<file path="config.mk">
export PLATFORM = ihp-sg13g2
export DESIGN_NAME = vga_update_sched
export DESIGN_NICKNAME = d
export VERILOG_FILES = /design/src/rtl/vga_update_sched.sv
export SDC_FILE = /design/constraint.sdc
export NUM_CORES = 1
export LEC_CHECK = 0
export BUFFER_PORTS_ARGS = -buffer_cell sg13g2_buf_2
export CORE_MARGIN = 20
export CORE_UTILIZATION = 55
export CTS_BUF_LIST = sg13g2_buf_4
export DETAILED_ROUTE_END_ITERATION = 8
export GPL_ROUTABILITY_DRIVEN = 0
export PLACE_DENSITY = 0.81
export SYNTH_ARGS = -nofsm -noshare
export SYNTH_HDL_FRONTEND = slang
export SYNTH_SLANG_ARGS = --single-unit
</file>
<file path="constraint.sdc">
create_clock -name clk_in -period 2.01 [get_ports clk_in]
set_input_delay 0.402 -clock clk_in [delete_from_list [all_inputs] [get_ports clk_in]]
set_output_delay 0.402 -clock clk_in [all_outputs]
set_load 0.005 [all_outputs]
</file>
<file path="src/rtl/vga_update_sched.sv">
// Frame-synchronous VGA update scheduler: CPU/Eth round-robin into a FIFO, one word committed per frame tick (disp_we 4 edges after frame_start).
// Grants withheld while full; `define VGA_SCHED_SKIP_EN commits the newest word and flushes older ones.
module vga_update_sched #(
   parameter int DEPTH = 4
) (
   input  logic        clk_in,
   input  logic        rst,
   input  logic        cpu_req,
   input  logic [31:0] cpu_data,
   output logic        cpu_gnt,
   input  logic        eth_req,
   input  logic [31:0] eth_data,
   output logic        eth_gnt,
   input  logic        frame_start,
   input  logic        irq_clr,
   output logic        disp_we,
   output logic [31:0] disp_data,
   output logic        irq,
   output logic [31:0] status
);

   localparam int PW = (DEPTH > 1) ? $clog2(DEPTH) : 1;
   localparam int CW = 4;
   localparam logic [CW-1:0] DEPTH_C = CW'(DEPTH);

   typedef enum logic [1:0] {IDLE, COMMIT, WAIT_LOW} state_t;

   state_t        state_q, state_d;
   logic          sync1_q, sync1_d, sync2_q, sync2_d, sync3_q, sync3_d, tick_q, tick_d;
   logic [PW-1:0] wr_ptr_q, wr_ptr_d, rd_ptr_q, rd_ptr_d;
   logic [CW-1:0] count_q, count_d;
   logic [31:0]   mem_q [DEPTH];
   logic [31:0]   mem_d [DEPTH];
   logic          last_eth_q, last_eth_d;
   logic          irq_q, irq_d;
   logic          disp_we_q, disp_we_d;
   logic [31:0]   disp_data_q, disp_data_d;
   logic [7:0]    commit_cnt_q, commit_cnt_d;
   logic [7:0]    drop_cnt;
   logic          room, push, pop, flush;
   logic [31:0]   push_data;

`ifdef VGA_SCHED_SKIP_EN
   logic [7:0] drop_cnt_q, drop_cnt_d;
   logic [8:0] drop_sum;
   assign drop_sum = {1'b0, drop_cnt_q} + 9'(count_q) - 9'd1;
   assign drop_cnt = drop_cnt_q;
`else
   assign drop_cnt = 8'd0;
`endif

   // Grants depend only on req, occupancy and the pointer; a same-cycle pop frees no slot.
   assign room      = (count_q < DEPTH_C) && !rst;
   assign cpu_gnt   = room && cpu_req && (!eth_req || last_eth_q);
   assign eth_gnt   = room && eth_req && (!cpu_req || !last_eth_q);
   assign push      = cpu_gnt || eth_gnt;
   assign push_data = cpu_gnt ? cpu_data : eth_data;

   always_comb begin
      sync1_d    = frame_start;
      sync2_d    = sync1_q;
      sync3_d    = sync2_q;
      tick_d     = sync2_q && !sync3_q;
      last_eth_d = last_eth_q;
      if (cpu_gnt) begin
         last_eth_d = 1'b0;
      end else if (eth_gnt) begin
         last_eth_d = 1'b1;
      end
   end

   // The commit work is done on the edge entering COMMIT, so disp_we is high for the COMMIT cycle.
   always_comb begin
      state_d      = state_q;
      pop          = 1'b0;
      flush        = 1'b0;
      disp_we_d    = 1'b0;
      disp_data_d  = disp_data_q;
      commit_cnt_d = commit_cnt_q;
`ifdef VGA_SCHED_SKIP_EN
      drop_cnt_d   = drop_cnt_q;
`endif
      case (state_q)
         IDLE: begin
            if (tick_q && count_q != '0) begin
               state_d      = COMMIT;
               disp_we_d    = 1'b1;
               pop          = 1'b1;
               commit_cnt_d = commit_cnt_q + 8'd1;
               disp_data_d  = mem_q[rd_ptr_q];
`ifdef VGA_SCHED_SKIP_EN
               if (count_q > CW'(1)) begin
                  flush       = 1'b1;
                  disp_data_d = mem_q[wr_ptr_q - PW'(1)];
                  drop_cnt_d  = drop_sum[8] ? 8'hFF : drop_sum[7:0];
               end
`endif
            end
         end
         COMMIT:   state_d = WAIT_LOW;
         WAIT_LOW: if (!sync2_q) state_d = IDLE;
         default:  state_d = IDLE;
      endcase
   end

   always_comb begin
      mem_d    = mem_q;
      wr_ptr_d = wr_ptr_q;
      rd_ptr_d = rd_ptr_q;
      count_d  = count_q;
      if (flush) begin
         rd_ptr_d = wr_ptr_q;
         count_d  = '0;
      end else if (pop) begin
         rd_ptr_d = rd_ptr_q + PW'(1);
         count_d  = count_q - CW'(1);
      end
      if (push) begin
         mem_d[wr_ptr_q] = push_data;
         wr_ptr_d        = wr_ptr_q + PW'(1);
         count_d         = count_d + CW'(1);
      end
      irq_d = irq_q;
      if (push || irq_clr) irq_d = 1'b0;
      if (pop && count_d == '0) irq_d = 1'b1;
   end

   always_ff @(posedge clk_in or posedge rst) begin
      if (rst) begin
         state_q      <= IDLE;
         sync1_q      <= 1'b0;
         sync2_q      <= 1'b0;
         sync3_q      <= 1'b0;
         tick_q       <= 1'b0;
         wr_ptr_q     <= '0;
         rd_ptr_q     <= '0;
         count_q      <= '0;
         last_eth_q   <= 1'b1;
         irq_q        <= 1'b0;
         disp_we_q    <= 1'b0;
         disp_data_q  <= 32'hFFFF_FFFF;
         commit_cnt_q <= 8'd0;
`ifdef VGA_SCHED_SKIP_EN
         drop_cnt_q   <= 8'd0;
`endif
      end else begin
         state_q      <= state_d;
         sync1_q      <= sync1_d;
         sync2_q      <= sync2_d;
         sync3_q      <= sync3_d;
         tick_q       <= tick_d;
         wr_ptr_q     <= wr_ptr_d;
         rd_ptr_q     <= rd_ptr_d;
         count_q      <= count_d;
         last_eth_q   <= last_eth_d;
         irq_q        <= irq_d;
         disp_we_q    <= disp_we_d;
         disp_data_q  <= disp_data_d;
         commit_cnt_q <= commit_cnt_d;
`ifdef VGA_SCHED_SKIP_EN
         drop_cnt_q   <= drop_cnt_d;
`endif
      end
   end

   always_ff @(posedge clk_in) begin
      mem_q <= mem_d;
   end

   assign disp_we   = disp_we_q;
   assign disp_data = disp_data_q;
   assign irq       = irq_q;
   assign status    = {8'd0, drop_cnt, commit_cnt_q, 1'b0, irq_q,
                       (count_q == '0), (count_q == DEPTH_C), count_q};

endmodule

</file>
==> results.cfg, run 1 <==
[die]
die_y_um = 207
die_w_um = 207
tap_cells = 0
ios = 138
start_util_pct = 56.8
num_rows = 43
core_um2 = 27200
dieArea_um2 = 43000

[global_routing]
antenna_found_initial = 0
grt_overflow = 0
grt_pass1_vias = 6484
grt_pass1_wl_um = 43400
grt_max_degree = 17
grt_use_metal2_pct = 22.7
use_metal3_pct = 13.5
grt.total_usage_pct = 8.82
grtUsagemetal4_pct = 0.104
top_usage_layer = Metal2

[placed_design]
dpl_cell_area_um2 = 17500
dp_hpwl_um = 22400
io_buffers = 120

[worst_setup_path]
cp-end-kind = output port
crit_chain = nor3_2, buf_1, buf_1, and3_1, buf_2
worst-setup-path-type = flop to output port
slowest_stage = dfrbpq_1
cp-start-kind = flop
max_stage_delay_ns = 0.26
critPathBufInv = 3
required_ns = 1.61
worstPathArrival_ns = 1.47
crit_family = buffers and inverters
path_common_cell = buf_1
critPathMaxFanout = 8

[clock_network]
cts_setup_buffers = 0
cts_resized = 0
clock_latency_ns = 0.39
cts_tree = built
numClockSinks = 185
clock_path_buffers = 3
cts_root_buf = buf_4
cts_buffers = 49
clkSlewWorstSetupHoldPaths_ns = 0.04
htreeDepth = 5
hold_buffers = 0

[timing]
hold_viol = 0
drv_slew = 0
drv_fanout = 1
rsz0062_at_grt = no
worst_pin_slew_ns = 0.434
timing.final.crit_period_ns = 1.87
fin_hold_ws_ns = 0.102
fin_skew_ns = 0.0130
tns_ns = 0
maxSlewHeadroom_pct = 82.7
finalSetupViolCount = 0
fin_crit_sh_pct = 93.1
fmax_ghz = 0.534

[power_and_ir_drop]
p_leak_nw = 658
vdd_ir_drop_max_mv = 20.8
p_total_mw = 12.3
power.density_nw_per_um2 = 674

[drt]
post_drt_wl_per_cell_um = 25.5
viasPerCell = 5.72
route.metal4.wl_um = 889
wl_um = 28700
drtAntennaViolNets = 0
vias = 6441
drcViolationCount = 0
drtIter0Drc = 271
wl_metal2_um = 15400
wl_metal3_um = 12300
dr.pass1.iters = 4

[cells_and_area]
multiInputGateArea_um2 = 5340
post-route-util_pct = 67.3
seqCellArea_um2 = 9060
drive_gt1_share_pct = 16.6
antenna_cells = 0
final_area_um2 = 18300
syn_to_final_growth_pct = 18.5
fillCellCount = 1292
fin_nets = 1191

[synth]
ys_types = 32
yosysTopAreaCellShare_pct = 58.8
synth-seq-cells = 185
yosysSeqAreaShare_pct = 58.8
avgSynthCellArea_um2 = 19.5
synth_area_leader_cell = dfrbpq_1
netlist_top_cells_count = dfrbpq_1, a21oi_1, nor2_1, nand2_1, o21ai_1
yosysMostFrequentCell = dfrbpq_1
yosysWarnings = 1
synth_area_um2 = 15400
syn_inst = 792
synthTopCellsByArea = dfrbpq_1, mux4_1, a21oi_1, nor2_1, o21ai_1
ys.flop_type = dfrbpq_1

[hold_path]
worstHoldPathType = input pin to flop

[status]
violations = fanout limit
status = complete, but fails checks

[run]
max-cap-violations = 0
-- sequential cells by signal, summed over array words and instances (netlist names) --
name	cells
commit_cnt_q	8
count_q	4
disp_data	32
disp_we	1
irq	1
last_eth_q	1
mem_q	128
rd_ptr_q	2
state_q	2
sync1_q	1
sync2_q	1
sync3_q	1
tick_q	1
wr_ptr_q	2
-- logic make-up after synthesis --
| logic type | after synthesis | share of synthesized area, % |
|---|---|---|
| xor gates and xnor gates | 13 | 1.22 |
| DFF | 185 | 58.8 |
| muxes | 33 | 8.03 |
| and+or+nand+nor | 235 | 13.1 |
| AOI/OAI and AO/OA | 201 | 12.2 |
| other | 2 | 0.0942 |
| buffers and inverters | 123 | 6.49 |
-- worst reg2reg max path, stage by stage (launching register included) --
cell and delay, ns:
dfrbpq_1 0.26, nor3_2 0.15, buf_1 0.19, buf_1 0.25, buf_1 0.23, a22oi_1 0.20, o21ai_1 0.15
-- area by class of cell --
| type | count | area share, % |
|---|---|---|
| Sequential cell | 185 | 49.6 |
| Clock buffer | 49 | 3.89 |
| Timing Repair Buffer | 217 | 10.1 |
| Multi-Input combinational cell | 482 | 29.2 |
| Clock inverter | 7 | 0.209 |
| Inverter | 41 | 1.22 |
| Tie cell | 145 | 5.76 |
-- cell usage in the layout (no fill, tap or decap), types with 34 or more instances in the layout --
master / n
inv_1: 48
buf_1: 85
buf_2: 128
nor2_1: 98
nand2_1: 68
dfrbpq_1: 185
o21ai_1: 67
buf_4: 52
tiehi: 128
a21oi_1: 100
and3_1: 34
-- worst paths after layout --
check / startpoint / cells past startpoint / end / slack [ns]
setup reg to reg: count_q[3] / 6 / mem_q[31] / 0.45
hold / removal: frame_start / 1 / sync1_q / 0.10
hold reg to reg: sync1_q / 0 / sync2_q / 0.20
max in group asynchronous: rst / 4 / disp_data[24] / 1.12
min in group asynchronous: rst / 2 / commit_cnt_q[2] / 0.40
setup / recovery: count_q[3] / 5 / eth_gnt / 0.14
-- power breakdown --
group	internal (mW)	switching, mW
combinational	1.56	1.35
clock	0.902	0.863
sequential	7.05	0.592
total	9.51	2.81
-- stage by stage --
stage,cells,setup WS [ns]
floorplan,935,0.401
finish,1126,0.138
global placement,1070,0.384
detailed placement,1070,0.310
global route,1126,0.00630
CTS,1126,0.132
-- metal layers --
metal   vias up  part of all wire [%]
Metal3      115                    43
Metal5        -                     0
Metal4        0                   3.1
Metal2     2908                    54
Metal1     3418                     -
No activity file was read; power rests on OpenSTA's default activity.
==> inputs of run 2 (changes only) <==
CELL_PAD_IN_SITES_DETAIL_PLACEMENT = 1   (was not set)
CELL_PAD_IN_SITES_GLOBAL_PLACEMENT = 1   (was not set)
CORE_UTILIZATION = 47   (was 55)
HOLD_SLACK_MARGIN = 0.08   (was not set)
PLACE_DENSITY = 0.84   (was 0.81)
clock period = 2.1 ns   (was 2.01 ns; I/O delays follow)
==> run 2 against run 1 <==
Net effect: sequential power is 3.9% lower; clock power is 3% lower; global-route usage is 0.15 points lower; critical endpoint is now cpu_gnt; largest power group unchanged; design area is 0.44% higher; sequential share of layout area is 0.22 points lower; non-clock buffer count is 4 higher; highest routed layer is now Metal5; combinational power is 2% lower; final cell count is 0.36% higher; first-iteration DRC count is 14% lower; largest cell class unchanged; the run still ends with fanout limit unresolved; flip-flop and latch count stayed put.
==> results.cfg, run 2 (synthesized netlist as in run 1, its figures left out) <==
[drt]
post_drt_wl_per_cell_um = 27.9
drtIter0Drc = 234
viasPerCell = 5.82
drcViolationCount = 0
dr.pass1.iters = 4
wl_um = 31600
route.metal4.wl_um = 512
wl_metal2_um = 17000
vias = 6580
wl_metal3_um = 14000
drtAntennaViolNets = 0

[cells_and_area]
antenna_cells = 0
syn_to_final_growth_pct = 19.0
most-common-layout-cells = dfrbpq_1, buf_2, tiehi, a21oi_1, nor2_1
fin_nets = 1195
largest_reg_flops = 128
post-route-util_pct = 57.2
seqCellArea_um2 = 9060
drive_gt1_share_pct = 17.3
fillCellCount = 2089
final_area_um2 = 18300
final_common_cell = dfrbpq_1
multiInputGateArea_um2 = 5340
largest_register = mem_q

[timing]
worst_pin_slew_ns = 0.704
tns_ns = 0
drv_fanout = 1
hold_viol = 0
rsz0062_at_grt = no
maxSlewHeadroom_pct = 71.9
finalSetupViolCount = 0
fin_skew_ns = 0.00939
fmax_ghz = 0.536
timing.final.crit_period_ns = 1.87
drv_slew = 0
fin_crit_sh_pct = 88.9

[status]
status = complete, but fails checks
violations = fanout limit

[hold_path]
worstHoldPathType = flop to flop

[worst_setup_path]
critPathMaxFanout = 7
worstPathArrival_ns = 1.45
worst-setup-path-type = flop to output port
required_ns = 1.68
cp-start-kind = flop
cp-end-kind = output port

[clock_network]
cts_setup_buffers = 0
hold_buffers = 0
clkSlewWorstSetupHoldPaths_ns = 0.04
htreeDepth = 5
cts_root_buf = buf_4
cts_buffers = 49
clock_latency_ns = 0.40
numClockSinks = 185
clock_path_buffers = 3
cts_resized = 0
cts_tree = built

[power_and_ir_drop]
p_leak_nw = 845
vdd_ir_drop_max_mv = 13.8
power.density_nw_per_um2 = 649
comb_power_share_pct = 23.9
p_switching_mw = 2.79
switching_share_pct = 23.4
power_frac_seq_pct = 61.7
clkPwrFrac_pct = 14.4
p_int_mw = 9.12

[die]
tap_cells = 0
num_rows = 47
die_w_um = 221
ios = 138
core_um2 = 32100
start_util_pct = 48.1
die_y_um = 221
dieArea_um2 = 48900

[global_routing]
grt_pass1_wl_um = 49200
grt.total_usage_pct = 8.68
grt_max_degree = 17
grt_pass1_vias = 7113
grt_overflow = 0
antenna_found_initial = 0

[placed_design]
dpl_cell_area_um2 = 17600
dp_hpwl_um = 24700
io_buffers = 120

[run]
max-cap-violations = 0
-- run 2: changes by cell type in the layout (fill, tap and decap cells not counted) --
cell           change
buf_1              -5
buf_2              +8
buf_4              -3
buf_8              +3
dlygate4sd3_1      +1
-- run 2: metrics by stage --
step	worst slack [ns]	power, mW	std cells	hold slack (ns)
6_report	0.234	11.9	1130	0.206
5_1_grt	0.0438	12.5	1130	0.185
4_1_cts	0.210	12.0	1129	0.0903
3_5_place_dp	0.364	10.3	1073	0.191
3_3_place_gp	0.437	10.1	1073	0.187
2_1_floorplan	0.473	9.23	935	0.184
-- run 2: critical path: stages, from the launching register on --
cell and delay (ns):
dfrbpq_1 0.27, nor3_2 0.18, nand3_1 0.14, buf_1 0.19
buf_1 0.16, inv_1 0.05, buf_2 0.07
-- run 2: layer usage --
layer	part of all wire, %	vias to the layer above	track usage (%)
Metal1	-	3422	-
Metal2	54	3060	22.0
Metal3	44	92	13.6
Metal4	1.6	6	0.0273
Metal5	0.063	-	0
-- run 2: area by class of cell --
type                            count  share of cell area, %
Clock buffer                       49                   3.88
Sequential cell                   185                   49.4
Multi-Input combinational cell    482                   29.1
Clock inverter                      7                  0.208
Tie cell                          145                   5.74
Timing Repair Buffer              221                   10.5
Inverter                           41                   1.22
-- run 2: power by group through the flow --
stage	logic [mW]	registers, mW	clock network [mW]
detailed placement	2.85	7.41	0
floorplan	2.09	7.14	0
CTS	2.87	7.36	1.73
global route	3.17	7.46	1.89
finish	2.85	7.34	1.71
global placement	2.73	7.37	0
-- run 2: path summary, 6_finish.rpt --
kind / start / to / slack, ns / cells past startpoint
max: count_q[2] / cpu_gnt / 0.23 / 6
min in group asynchronous: rst / count_q[2] / 0.42 / 2
min: sync1_q / sync2_q / 0.21 / 0
max reg2reg: count_q[3] / disp_data[12] / 0.49 / 6
min reg2reg: sync1_q / sync2_q / 0.21 / 0
max in group asynchronous: rst / disp_data[24] / 1.18 / 4
==> inputs of run 3 (changes only) <==
ABC_CLOCK_PERIOD_IN_PS = 2100   (was not set)
MAX_ROUTING_LAYER = Metal4   (was not set)
SLEW_MARGIN = 20   (was not set)
==> run 3 against run 2 <==
Net effect: clock power barely moved; the run still ends with fanout limit unresolved; non-clock buffer count unchanged; highest routed layer is now Metal4; largest power group unchanged; fmax down 0.96%; final cell count is the same; first-iteration DRC count is 5.1% higher; setup slack worse by 0.018 ns.
==> results.cfg, run 3 (synthesized netlist as in run 1, its figures left out) <==
[cells_and_area]
fin_nets = 1195
largest_reg_flops = 128
final_common_cell = dfrbpq_1
antenna_cells = 0
syn_to_final_growth_pct = 19.0
drive_gt1_share_pct = 17.3
largest_register = mem_q
most-common-layout-cells = dfrbpq_1, buf_2, tiehi, a21oi_1, nor2_1
fillCellCount = 2089
final_area_um2 = 18300

[worst_setup_path]
critPathMaxFanout = 7
cp-end-kind = output port
reg2reg_to = disp_data[12]
ff2ff_path_depth = 6
endpoint = cpu_gnt
r2r_start = count_q[3]
worstPathArrival_ns = 1.46
cp-start-kind = flop
ff2ff_setup_slack_ns = 0.49
critPathLaunch = count_q[3]
required_ns = 1.68
worst-setup-path-type = flop to output port

[clock_network]
cts_tree = built
clock_latency_ns = 0.41
hold_buffers = 0
clkSlewWorstSetupHoldPaths_ns = 0.04
cts_resized = 0
cts_root_buf = buf_4
clock_path_buffers = 3
cts_buffers = 49
cts_setup_buffers = 0
htreeDepth = 5
numClockSinks = 185

[timing]
hold_viol = 0
fin_hold_ws_ns = 0.207
worst_pin_slew_ns = 0.684
fmax_ghz = 0.531
timing.final.crit_period_ns = 1.88
drv_fanout = 1
fin_skew_ns = 0.0135
maxSlewHeadroom_pct = 72.7
tns_ns = 0
rsz0062_at_grt = no
fin_crit_sh_pct = 89.7
finalSetupViolCount = 0
drv_slew = 0

[drt]
drtIter0Drc = 246
wl_um = 31500
drcViolationCount = 0
post_drt_wl_per_cell_um = 27.9
viasPerCell = 5.78
dr.pass1.iters = 4
drtAntennaViolNets = 0
vias = 6537

[global_routing]
use_metal3_pct = 13.6
grt.total_usage_pct = 12.0
grt_pass1_wl_um = 49300
grtUsagemetal4_pct = 0.0273
grt_max_degree = 17
top_usage_layer = Metal2
antenna_found_initial = 0
grt_pass1_vias = 7166
grt_use_metal2_pct = 22.0
grt_overflow = 0

[placed_design]
dpl_cell_area_um2 = 17600
dp_hpwl_um = 24700
io_buffers = 120

[die]
die_y_um = 221
core_um2 = 32100
die_w_um = 221
dieArea_um2 = 48900
start_util_pct = 48.1
tap_cells = 0
num_rows = 47
ios = 138

[run]
max-cap-violations = 0

[status]
violations = fanout limit
status = complete, but fails checks

[power_and_ir_drop]
p_leak_nw = 845
power.density_nw_per_um2 = 649
vdd_ir_drop_max_mv = 13.8
p_total_mw = 11.9

[hold_path]
worstHoldPathType = flop to flop
## run 3: critical path: stages, from the launching register on
cell	delay, ns
dfrbpq_1	0.27
nor3_2	0.18
nand3_1	0.14
buf_1	0.19
buf_1	0.15
inv_1	0.04
buf_2	0.07
## run 3: worst min-delay path by stage
stage          cells past startpoint   startpoint  slack, ns  endpoint
3_3_place_gp                       0      sync1_q       0.19   sync2_q
6_report                           0      sync1_q       0.21   sync2_q
3_5_place_dp                       0      sync1_q       0.19   sync2_q
5_1_grt                            3      irq_clr       0.18       irq
4_1_cts                            1  frame_start       0.09   sync1_q
2_1_floorplan                      0      sync1_q       0.18   sync2_q
## run 3: routing by layer
metal | vias up | wire length (um) | share of wire [%]
Metal1 | 3414 | - | -
Metal2 | 3048 | 17100 | 54
Metal3 | 75 | 14000 | 44
Metal4 | 0 | 436 | 1.4
Metal5 | - | 0 | 0
## run 3: metrics by stage
step	utilization, %	std cells	setup WS (ns)
2_1_floorplan	-	935	0.473
3_3_place_gp	54.8	1073	0.437
3_5_place_dp	54.8	1073	0.364
4_1_cts	57.2	1129	0.210
5_1_grt	57.2	1130	0.0407
6_report	57.2	1130	0.215
## run 3: power breakdown
group | total, mW | switching [mW] | internal [mW]
clock | 1.71 | 0.850 | 0.864
sequential | 7.34 | 0.591 | 6.75
combinational | 2.85 | 1.34 | 1.51
## run 3: cell type report
| type | instances | area, um2 | area share [%] |
|---|---|---|---|
| flip-flops and latches | 185 | 9060 | 49.4 |
| multi-input cells | 482 | 5340 | 29.1 |
| repair buffers | 221 | 1930 | 10.5 |
| tie cells | 145 | 1050 | 5.74 |
| clock buffers | 49 | 711 | 3.88 |
| inverters | 41 | 223 | 1.22 |
| clock inverters | 7 | 38.1 | 0.208 |
